`config.mk`:
```
export PLATFORM = ihp-sg13g2
export DESIGN_NAME = rtc_prescaler_flat
export DESIGN_NICKNAME = d
export VERILOG_FILES = /design/src/rtl/rtc_prescaler_if.sv /design/src/rtl/rtc_prescaler.sv /design/src/flat_wrapper.sv
export SDC_FILE = /design/constraint.sdc
export NUM_CORES = 1
export LEC_CHECK = 0
export BUFFER_PORTS_ARGS = -buffer_cell sg13g2_buf_2
export CAP_MARGIN = 25
export CELL_PAD_IN_SITES_DETAIL_PLACEMENT = 1
export CELL_PAD_IN_SITES_GLOBAL_PLACEMENT = 2
export CORE_ASPECT_RATIO = 0.75
export CORE_MARGIN = 17
export CORE_UTILIZATION = 40
export DETAILED_ROUTE_END_ITERATION = 6
export GPL_TIMING_DRIVEN = 0
export PLACE_DENSITY = 0.92
export SYNTH_ARGS = -nofsm -noshare
export SYNTH_HDL_FRONTEND = slang
export SYNTH_SLANG_ARGS = --single-unit
```
`constraint.sdc`:
```
create_clock -name clk -period 3.57 [get_ports clk]
set_input_delay 0.5355 -clock clk [delete_from_list [all_inputs] [get_ports clk]]
set_output_delay 0.5355 -clock clk [all_outputs]
set_load 0.1 [all_outputs]
```
`src/rtl/rtc_prescaler_if.sv`:
```
// Bus bundle for rtc_prescaler: oscillator input, run control, ratio/trim load
// and the tick outputs toward the RTC core.
interface rtc_prescaler_if #(
  parameter int unsigned DIV_WIDTH  = 20,
  parameter int unsigned TRIM_WIDTH = 8,
  parameter int unsigned SEC_WIDTH  = 32
);

  logic                  trig;
  logic                  enable;
  logic [DIV_WIDTH-1:0]  div_value;
  logic [TRIM_WIDTH-1:0] trim_value;
  logic                  div_load;
  logic                  one_hz;
  logic                  half_hz_50;
  logic [SEC_WIDTH-1:0]  sec_count;
  logic                  los;

  modport master (
    output trig, enable, div_value, trim_value, div_load,
    input  one_hz, half_hz_50, sec_count, los
  );

  modport slave (
    input  trig, enable, div_value, trim_value, div_load,
    output one_hz, half_hz_50, sec_count, los
  );

endinterface

```
`src/rtl/rtc_prescaler.sv`:
```
// Programmable, trimmable prescaler turning an asynchronous oscillator into a
// calibrated 1 Hz tick, with a seconds count and loss-of-signal detection.
module rtc_prescaler #(
  parameter int unsigned PRE_WIDTH   = 7,
  parameter int unsigned DIV_WIDTH   = 20,
  parameter int unsigned DEFAULT_DIV = 78125,
  parameter int unsigned TRIM_WIDTH  = 8,
  parameter int unsigned CAL_WIDTH   = 5,
  parameter int unsigned LOS_CYCLES  = 1000,
  parameter int unsigned SEC_WIDTH   = 32
) (
  input  logic           clk,
  input  logic           rst,
  rtc_prescaler_if.slave bus
);

  // Period sum is kept two bits wider than the operands so that neither a
  // large divide plus positive trim nor a negative result can alias.
  localparam int unsigned SUM_W = ((DIV_WIDTH > TRIM_WIDTH) ? DIV_WIDTH : TRIM_WIDTH) + 2;
  localparam int unsigned LOS_W = $clog2(LOS_CYCLES + 1);

  localparam logic [PRE_WIDTH-1:0]    PRE_MAX = {PRE_WIDTH{1'b1}};
  localparam logic [LOS_W-1:0]        LOS_MAX = LOS_W'(LOS_CYCLES);
  localparam logic signed [SUM_W-1:0] P_MIN   = SUM_W'(2);
  localparam logic signed [SUM_W-1:0] P_MAX   = SUM_W'({DIV_WIDTH{1'b1}});

  logic                  s1_q, s2_q, s2d_q;
  logic                  trig_edge_c;

  logic [PRE_WIDTH-1:0]  pre_q, pre_d;
  logic                  pre_tick_q, pre_tick_d;

  logic [DIV_WIDTH-1:0]  div_q, div_d;
  logic [TRIM_WIDTH-1:0] trim_q, trim_d;

  logic signed [SUM_W-1:0] div_ext_c, trim_ext_c, sum_c;
  logic [DIV_WIDTH-1:0]  period_c;
  logic                  term_c;

  logic [DIV_WIDTH-1:0]  cnt_q, cnt_d;
  logic [CAL_WIDTH-1:0]  cal_q, cal_d;
  logic [SEC_WIDTH-1:0]  sec_q, sec_d;
  logic                  half_q, half_d;
  logic                  one_hz_q, one_hz_d;

  logic [LOS_W-1:0]      los_cnt_q, los_cnt_d;
  logic                  los_q, los_d;

  // Two-flop synchronizer plus delay flop for rising-edge detection.
  always_ff @(posedge clk) begin
    if (rst) begin
      s1_q  <= 1'b0;
      s2_q  <= 1'b0;
      s2d_q <= 1'b0;
    end else begin
      s1_q  <= bus.trig;
      s2_q  <= s1_q;
      s2d_q <= s2_q;
    end
  end

  assign trig_edge_c = s2_q & ~s2d_q;

  // Prescaler: a pre-tick on every wrap of the edge counter.
  always_comb begin
    pre_d      = pre_q;
    pre_tick_d = 1'b0;
    if (bus.div_load) begin
      pre_d = '0;
    end else if (bus.enable && trig_edge_c) begin
      pre_d      = pre_q + PRE_WIDTH'(1);
      pre_tick_d = (pre_q == PRE_MAX);
    end
  end

  // Ratio and trim registers.
  always_comb begin
    div_d  = div_q;
    trim_d = trim_q;
    if (bus.div_load) begin
      div_d  = bus.div_value;
      trim_d = bus.trim_value;
    end
  end

  // Period of the current second: trim applies only when cal_count is zero.
  always_comb begin
    div_ext_c  = {{(SUM_W - DIV_WIDTH){1'b0}}, div_q};
    trim_ext_c = {{(SUM_W - TRIM_WIDTH){trim_q[TRIM_WIDTH-1]}}, trim_q};
    sum_c      = (cal_q == '0) ? (div_ext_c + trim_ext_c) : div_ext_c;
    if (sum_c < P_MIN) begin
      period_c = DIV_WIDTH'(2);
    end else if (sum_c > P_MAX) begin
      period_c = {DIV_WIDTH{1'b1}};
    end else begin
      period_c = sum_c[DIV_WIDTH-1:0];
    end
  end

  assign term_c = (cnt_q == (period_c - DIV_WIDTH'(1)));

  // Main counter, seconds count and output pulses.
  always_comb begin
    cnt_d    = cnt_q;
    cal_d    = cal_q;
    sec_d    = sec_q;
    half_d   = half_q;
    one_hz_d = 1'b0;
    if (bus.div_load) begin
      cnt_d = '0;
      cal_d = '0;
    end else if (bus.enable && pre_tick_q) begin
      if (term_c) begin
        cnt_d    = '0;
        one_hz_d = 1'b1;
        half_d   = ~half_q;
        sec_d    = sec_q + SEC_WIDTH'(1);
        cal_d    = cal_q + CAL_WIDTH'(1);
      end else begin
        cnt_d = cnt_q + DIV_WIDTH'(1);
      end
    end
  end

  // Loss-of-signal: saturating count of cycles since the last edge.
  always_comb begin
    los_cnt_d = los_cnt_q;
    if (trig_edge_c) begin
      los_cnt_d = '0;
    end else if (los_cnt_q != LOS_MAX) begin
      los_cnt_d = los_cnt_q + LOS_W'(1);
    end
    los_d = (los_cnt_d == LOS_MAX);
  end

  always_ff @(posedge clk) begin
    if (rst) begin
      pre_q      <= '0;
      pre_tick_q <= 1'b0;
      div_q      <= DIV_WIDTH'(DEFAULT_DIV);
      trim_q     <= '0;
      cnt_q      <= '0;
      cal_q      <= '0;
      sec_q      <= '0;
      half_q     <= 1'b0;
      one_hz_q   <= 1'b0;
      los_cnt_q  <= '0;
      los_q      <= 1'b0;
    end else begin
      pre_q      <= pre_d;
      pre_tick_q <= pre_tick_d;
      div_q      <= div_d;
      trim_q     <= trim_d;
      cnt_q      <= cnt_d;
      cal_q      <= cal_d;
      sec_q      <= sec_d;
      half_q     <= half_d;
      one_hz_q   <= one_hz_d;
      los_cnt_q  <= los_cnt_d;
      los_q      <= los_d;
    end
  end

  assign bus.one_hz     = one_hz_q;
  assign bus.half_hz_50 = half_q;
  assign bus.sec_count  = sec_q;
  assign bus.los        = los_q;

endmodule

```
`src/flat_wrapper.sv`:
```
// flat-port wrapper written by rule: the top's interface ports become plain ports
module rtc_prescaler_flat 
#(
  parameter int unsigned PRE_WIDTH   = 7,
  parameter int unsigned DIV_WIDTH   = 20,
  parameter int unsigned DEFAULT_DIV = 78125,
  parameter int unsigned TRIM_WIDTH  = 8,
  parameter int unsigned CAL_WIDTH   = 5,
  parameter int unsigned LOS_CYCLES  = 1000,
  parameter int unsigned SEC_WIDTH   = 32
)
  (clk, rst, bus_trig, bus_enable, bus_div_value, bus_trim_value, bus_div_load, bus_one_hz, bus_half_hz_50, bus_sec_count, bus_los);
  rtc_prescaler_if #(.DIV_WIDTH(DIV_WIDTH), .TRIM_WIDTH(TRIM_WIDTH), .SEC_WIDTH(SEC_WIDTH)) bus_i ();
  input  logic clk;
  input  logic rst;
  input wire logic [$bits(bus_i.trig)-1:0] bus_trig;
  input wire logic [$bits(bus_i.enable)-1:0] bus_enable;
  input wire logic [$bits(bus_i.div_value)-1:0] bus_div_value;
  input wire logic [$bits(bus_i.trim_value)-1:0] bus_trim_value;
  input wire logic [$bits(bus_i.div_load)-1:0] bus_div_load;
  output wire logic [$bits(bus_i.one_hz)-1:0] bus_one_hz;
  output wire logic [$bits(bus_i.half_hz_50)-1:0] bus_half_hz_50;
  output wire logic [$bits(bus_i.sec_count)-1:0] bus_sec_count;
  output wire logic [$bits(bus_i.los)-1:0] bus_los;
  assign bus_i.trig = bus_trig;
  assign bus_i.enable = bus_enable;
  assign bus_i.div_value = bus_div_value;
  assign bus_i.trim_value = bus_trim_value;
  assign bus_i.div_load = bus_div_load;
  assign bus_one_hz = bus_i.one_hz;
  assign bus_half_hz_50 = bus_i.half_hz_50;
  assign bus_sec_count = bus_i.sec_count;
  assign bus_los = bus_i.los;
  rtc_prescaler #(.PRE_WIDTH(PRE_WIDTH), .DIV_WIDTH(DIV_WIDTH), .DEFAULT_DIV(DEFAULT_DIV), .TRIM_WIDTH(TRIM_WIDTH), .CAL_WIDTH(CAL_WIDTH), .LOS_CYCLES(LOS_CYCLES), .SEC_WIDTH(SEC_WIDTH)) u_core (.clk(clk), .rst(rst), .bus(bus_i));
endmodule
```
==> results of run 1 <==
## metal layers
metal | up-vias | wire (µm)
Metal4 | 6 | 1650
Metal2 | 4519 | 22700
Metal3 | 250 | 21100
Metal5 | - | 40
Metal1 | 4759 | -
## kinds of logic after synthesis
kind of cell,share of synthesized area
mux,0.0430
compound gates,0.122
flops,0.332
buf+inv,0.0856
simple gates,0.345
xor+xnor,0.0713
other cells,0.000451
## cell type report
type / instances / share of cell area
Clock buffer: 17 / 0.0368
Tie cell: 109 / 0.0388
Timing Repair Buffer: 234 / 0.120
Clock inverter: 3 / 0.000801
Inverter: 58 / 0.0157
Multi-Input combinational cell: 902 / 0.475
Sequential cell: 109 / 0.262
Buffer: 105 / 0.0510
## through the flow
stage / TNS (ps) / utilization / std cells / instance area, µm²
global route: -10940 / 0.519 / 1537 / 20400
detailed placement: -44640 / 0.456 / 1423 / 17900
finish: -1340 / 0.519 / 1537 / 20400
global placement: -18220 / 0.445 / 1360 / 17500
floorplan: 0 / - / 1294 / 16900
CTS: 0 / 0.496 / 1500 / 19500
## worst reg2reg max path: cells and delay by family (launching register included)
family                 cells  stage delay (ps)
AND/OR/NAND/NOR            9             1330
AO/OA/AOI/OAI              4              470
multiplexers               2              360
flip-flops                 1              170
buffers and inverters     11             1180
## where the power goes
group / internal, mW / total, mW / switching, mW
registers: 1.67 / 1.68 / 0.00991
logic: 0.168 / 0.418 / 0.250
clock network: 0.674 / 1.06 / 0.383
total: 2.51 / 3.15 / 0.643
## cells in the mapped netlist
cell / number
nor2_1: 133
dfrbpq_1: 109
nand2_1: 102
buf_1: 79
o21ai_1: 74
inv_1: 57
a21oi_1: 56
nand3_1: 55
xnor2_1: 54
nor3_1: 40
nand4_1: 39
mux2_1: 37
and2_1: 34
nor2b_1: 33
nand2b_1: 27
a221oi_1: 25
xor2_1: 25
buf_2: 22
nor4_1: 21
or2_1: 20
a21o_1: 18
a22oi_1: 18
or4_1: 18
or3_1: 17
and3_1: 14
and4_1: 13
nand3b_1: 11
buf_4: 10
nor4_2: 9
nor3_2: 5
buf_8: 4
nor2_2: 3
buf_16: 1
inv_2: 1
mux2_2: 1
tiehi: 1
## sequential cells by signal, summed over array words and instances, names as in the netlist
signal,count
u_core.bus.half_hz_50,1
u_core.bus.los,1
u_core.bus.one_hz,1
u_core.bus.sec_count,32
u_core.cal_q,5
u_core.cnt_q,20
u_core.div_q,20
u_core.los_cnt_q,10
u_core.pre_q,7
u_core.pre_tick_q,1
u_core.s1_q,1
u_core.s2_q,1
u_core.s2d_q,1
u_core.trim_q,8
## worst max-delay path by stage
stage,startpoint,to,depth (start not counted)
6_report,u_core.div_q[4]$_SDFFE_PP0P_,u_core.bus.sec_count[30]$_SDFFE_PP0P_,26
5_1_grt,u_core.trim_q[1]$_SDFFE_PP0P_,u_core.bus.sec_count[24]$_SDFFE_PP0P_,26
4_1_cts,u_core.div_q[4]$_SDFFE_PP0P_,u_core.cnt_q[14]$_SDFFE_PP0P_,28
3_5_place_dp,u_core.cal_q[1]$_SDFFE_PP0P_,u_core.cnt_q[14]$_SDFFE_PP0P_,28
3_3_place_gp,u_core.div_q[0]$_SDFFE_PP1P_,u_core.bus.sec_count[31]$_SDFFE_PP0P_,22
2_1_floorplan,u_core.trim_q[0]$_SDFFE_PP0P_,u_core.bus.sec_count[22]$_SDFFE_PP0P_,25
## timing repair
item,4_1_cts,5_1_grt
pin swaps,39,65
resized for setup,86,96
setup endpoints to repair,59,58
setup buffers,68,44
hold buffers,0,0
==> impl_metrics.toml, run 1 <==
[outcome]
status = "complete, but fails checks"
violations = "max-fanout violations, negative setup slack"

[layout]
drive_gt1_frac = 0.170
diodes = 0
register_area_um2 = 5350
filler_cell_count = 2816
multi_input_area_um2 = 9680
area_growth_pct = 26.8
nets = 1569
final_cell_mix = "buf_1, nor2_1, buf_2"
final_common_cell = "buf_1"

[yosys]
yosysUniqueCellTypes = 36
synth.area.top_cells = "dfrbpq_1, nor2_1, xnor2_1"
ys_warn_count = 1
syn_avg_cell_area_um2 = 13.6
yosysTopAreaCell = "dfrbpq_1"
syn_area_um2 = 16100
seq_area_frac_synth = 0.332
synth_top_area_frac = 0.332
ys_seq_elements = 109
synth_cells = 1186

[clock_tree]
root_buffer = "buf_8"
cts_tree = "done"
htreeDepth = 4
clk_pin_slew_ps = 30
cts_buffer_depth = 2
clk_latency_ps = 300
numCtsBuffers = 17
cts.sinks = 109

[sta]
hold_ws_ps = 259
skew_ps = 8.61
worst_slew_pin_slew_ps = 359
rsz0062_at_grt = "yes"
final-hold-violation-count = 0
finalSetupViolCount = 38
relSlewSlack = 0.857
fanout_violations = 1
slew_violations = 0
finalCritPeriodShare = 1.02
max_freq_mhz = 274
setup_ws_ps = -85.0
min_period_ps = 3650

[global_route]
use_metal3 = 0.181
track_usage = 0.106
grt_max_degree = 17
grt_pass1_vias = 9808
overflow = 0
metal4_usage = 0.00253
grt_pass1_wl_mm = 67.6
use_metal2 = 0.245
grt_most_used_layer = "Metal2"
antenna_found_initial = 0

[die]
die_x_um = 265
dieArea_um2 = 55100
core_area_um2 = 39300
ios = 68
tap_cells = 0
die_h_um = 208
row_count = 45
start_util = 0.409

[worst_setup_path]
slowest_stage = "and4_2"
r2r_slack_ps = -80
path_delay_family = "simple AND/OR/NAND/NOR gates"
worstPathRequired_ps = 3750
worst_ep_arrival_time_ps = 3840
cp-end-kind = "flop"
reg2reg_from = "u_core.div_q[4]$_SDFFE_PP0P_"
crit_type = "reg2reg"
startpoint_type = "flop"
slowest_delay_ps = 230
reg2reg_to = "u_core.bus.sec_count[30]$_SDFFE_PP0P_"
cp_max_fo = 8
critPathBufInv = 11
rr_worst_depth = 26
crit_top_cell = "buf_2"

[min_path]
min-delay-start = "u_core.s1_q$_SDFF_PP0_"
worstHoldEndpoint = "u_core.s2_q$_SDFF_PP0_"
min_path_type = "reg2reg"
worstHoldPathCells = 1

[drt]
ant_nets = 0
routed_wl_mm = 45.4
firstDrtPassIters = 5
drcViolationCount = 0
drt_iter0_drc = 520
avgViaCountPerCell = 6.20
wl_per_cell_um = 29.6
vias = 9534

[placement]
hpwl_mm = 34.3
io_buffers = 66
pre_cts_ws_ps = -1180
routabilityCongestion = 0.498

[power_and_ir_drop]
p_leak_nw = 1130
power.density_nw_per_um2 = 155
total_power_mw = 3.15
peakVddDrop_mv = 2.31

[flow_run]
cap_viol_max_count = 0
Power figures use the tool's default switching activity.
==> inputs of run 2 (changes only) <==
--- a/config.mk
+++ b/config.mk
@@ -18,3 +18,4 @@
 export SYNTH_ARGS = -nofsm -noshare
 export SYNTH_HDL_FRONTEND = slang
 export SYNTH_SLANG_ARGS = --single-unit
+export TNS_END_PERCENT = 1
==> impl_metrics.toml, run 2 (synthesis results as in run 1) <==
[worst_setup_path]
cp_max_fo = 8
cp-end-kind = "flop"
reg2reg_from = "u_core.trim_q[1]$_SDFFE_PP0P_"
reg2reg_to = "u_core.bus.sec_count[30]$_SDFFE_PP0P_"
rr_worst_depth = 26
worst_ep_arrival_time_ps = 3790
worstPathRequired_ps = 3750
crit_type = "reg2reg"
startpoint_type = "flop"
r2r_slack_ps = -30

[placement]
routabilityCongestion = 0.498
dpl_cell_area_um2 = 17900
pre_cts_ws_ps = -1180
placedCellCount = 1423
hpwl_mm = 34.3
io_buffers = 66

[global_route]
grt_max_degree = 17
track_usage = 0.105
grt_pass1_vias = 9787
overflow = 0
grt_pass1_wl_mm = 67.5
antenna_found_initial = 0

[die]
start_util = 0.409
core_area_um2 = 39300
die_h_um = 208
dieArea_um2 = 55100
die_x_um = 265
ios = 68
row_count = 45
tap_cells = 0

[layout]
drive_gt1_frac = 0.161
stdcell_area_um2 = 20100
diodes = 0
nets = 1556
final_core_utilization = 0.511
largest_reg_flops = 32
final_cell_mix = "buf_1, nor2_1, buf_2"
area_growth_pct = 24.8
final_cells = 1524
final_common_cell = "buf_1"

[sta]
slew_violations = 0
finalCritPeriodShare = 1.01
skew_ps = 9.41
final-hold-violation-count = 0
hold_ws_ps = 261
worst_slew_pin_slew_ps = 346
finalSetupViolCount = 17
rsz0062_at_grt = "yes"
setup_ws_ps = -33.5
max_freq_mhz = 278
relSlewSlack = 0.862
tns_ps = -300
min_period_ps = 3600
fanout_violations = 1

[drt]
wl_metal2_mm = 22.0
wl_metal3_mm = 20.9
drt_iter0_drc = 511
drcViolationCount = 0
routed_wl_mm = 44.8
firstDrtPassIters = 5
ant_nets = 0
vias = 9441
wl_per_cell_um = 29.4
wl_metal4_mm = 1.82
avgViaCountPerCell = 6.19

[clock_tree]
cts_tree = "done"
htreeDepth = 4
root_buffer = "buf_8"
cts.sinks = 109
clk_pin_slew_ps = 30
cts_buffer_depth = 2
numCtsBuffers = 17
clk_latency_ps = 300

[power_and_ir_drop]
total_power_mw = 3.15
peakVddDrop_mv = 2.50
power.density_nw_per_um2 = 157
p_leak_nw = 1140

[flow_run]
cap_viol_max_count = 0

[min_path]
min_path_type = "reg2reg"
min-delay-start = "u_core.s1_q$_SDFF_PP0_"
worstHoldPathCells = 1
worstHoldEndpoint = "u_core.s2_q$_SDFF_PP0_"

[outcome]
violations = "max-fanout violations, negative setup slack"
status = "complete, but fails checks"
==> run 2: changes by cell type in the layout (fill, tap and decap cells not counted), moves of 2 or more <==
cell    change
buf_2       +2
buf_8       -9
nor2_1      +7
buf_1       -5
nor2_2      -7
==> run 2: worst max-delay path by stage <==
stage                                  startpoint                                    end  slack [ps]  cells past startpoint
global placement     u_core.div_q[0]$_SDFFE_PP1P_  u_core.bus.sec_count[31]$_SDFFE_PP0P_        -400                     22
finish              u_core.trim_q[1]$_SDFFE_PP0P_  u_core.bus.sec_count[30]$_SDFFE_PP0P_         -30                     26
floorplan           u_core.trim_q[0]$_SDFFE_PP0P_  u_core.bus.sec_count[22]$_SDFFE_PP0P_         330                     25
CTS                 u_core.trim_q[1]$_SDFFE_PP0P_          u_core.cnt_q[14]$_SDFFE_PP0P_          -7                     27
detailed placement   u_core.cal_q[1]$_SDFFE_PP0P_          u_core.cnt_q[14]$_SDFFE_PP0P_       -1180                     28
global route         u_core.cal_q[0]$_SDFFE_PP0P_  u_core.bus.sec_count[24]$_SDFFE_PP0P_        -230                     24
==> run 2: repair_timing <==
| item | in CTS | in global routing |
|---|---|---|
| endpoints found under the hold margin | 0 | 0 |
| hold buffers | 0 | 0 |
| pin swaps | 39 | 51 |
| resized for setup | 86 | 61 |
| setup buffers | 67 | 30 |
| setup endpoints to repair | 59 | 58 |
==> run 2: metal layers <==
metal	part of all wire	track usage
Metal2	0.49	0.246
Metal3	0.47	0.181
Metal4	0.040	0.00150
Metal5	0.00078	0
==> run 2: final cells by class <==
cell class | count | area [µm²]
timing repair buffer | 220 | 2170
inverter | 58 | 319
multi-input combinational | 902 | 9640
tie | 109 | 791
sequential | 109 | 5350
buffer | 106 | 1040
clock buffer | 17 | 749
fill | 2848 | 19200
clock inverter | 3 | 16.3
==> run 2: power by group <==
group / internal, mW / switching [mW] / total (mW)
logic: 0.168 / 0.248 / 0.416
registers: 1.67 / 0.00986 / 1.68
clock network: 0.674 / 0.381 / 1.06
total: 2.51 / 0.639 / 3.15
==> run 2: worst max-delay path, stage by stage (launching register included) <==
cell,delay (ps)
dfrbpq_2,190
buf_8,80
buf_2,70
and2_1,90
a221oi_1,100
buf_4,150
o21ai_1,90
a221oi_1,150
buf_2,130
buf_8,80
buf_2,130
o21ai_1,110
mux2_2,190
nor4_2,140
nand4_1,170
buf_1,110
nor3_2,100
buf_1,90
nand4_1,130
buf_1,110
a221oi_1,140
and4_2,230
nand4_1,110
buf_4,130
buf_16,90
nor4_2,160
mux2_1,190
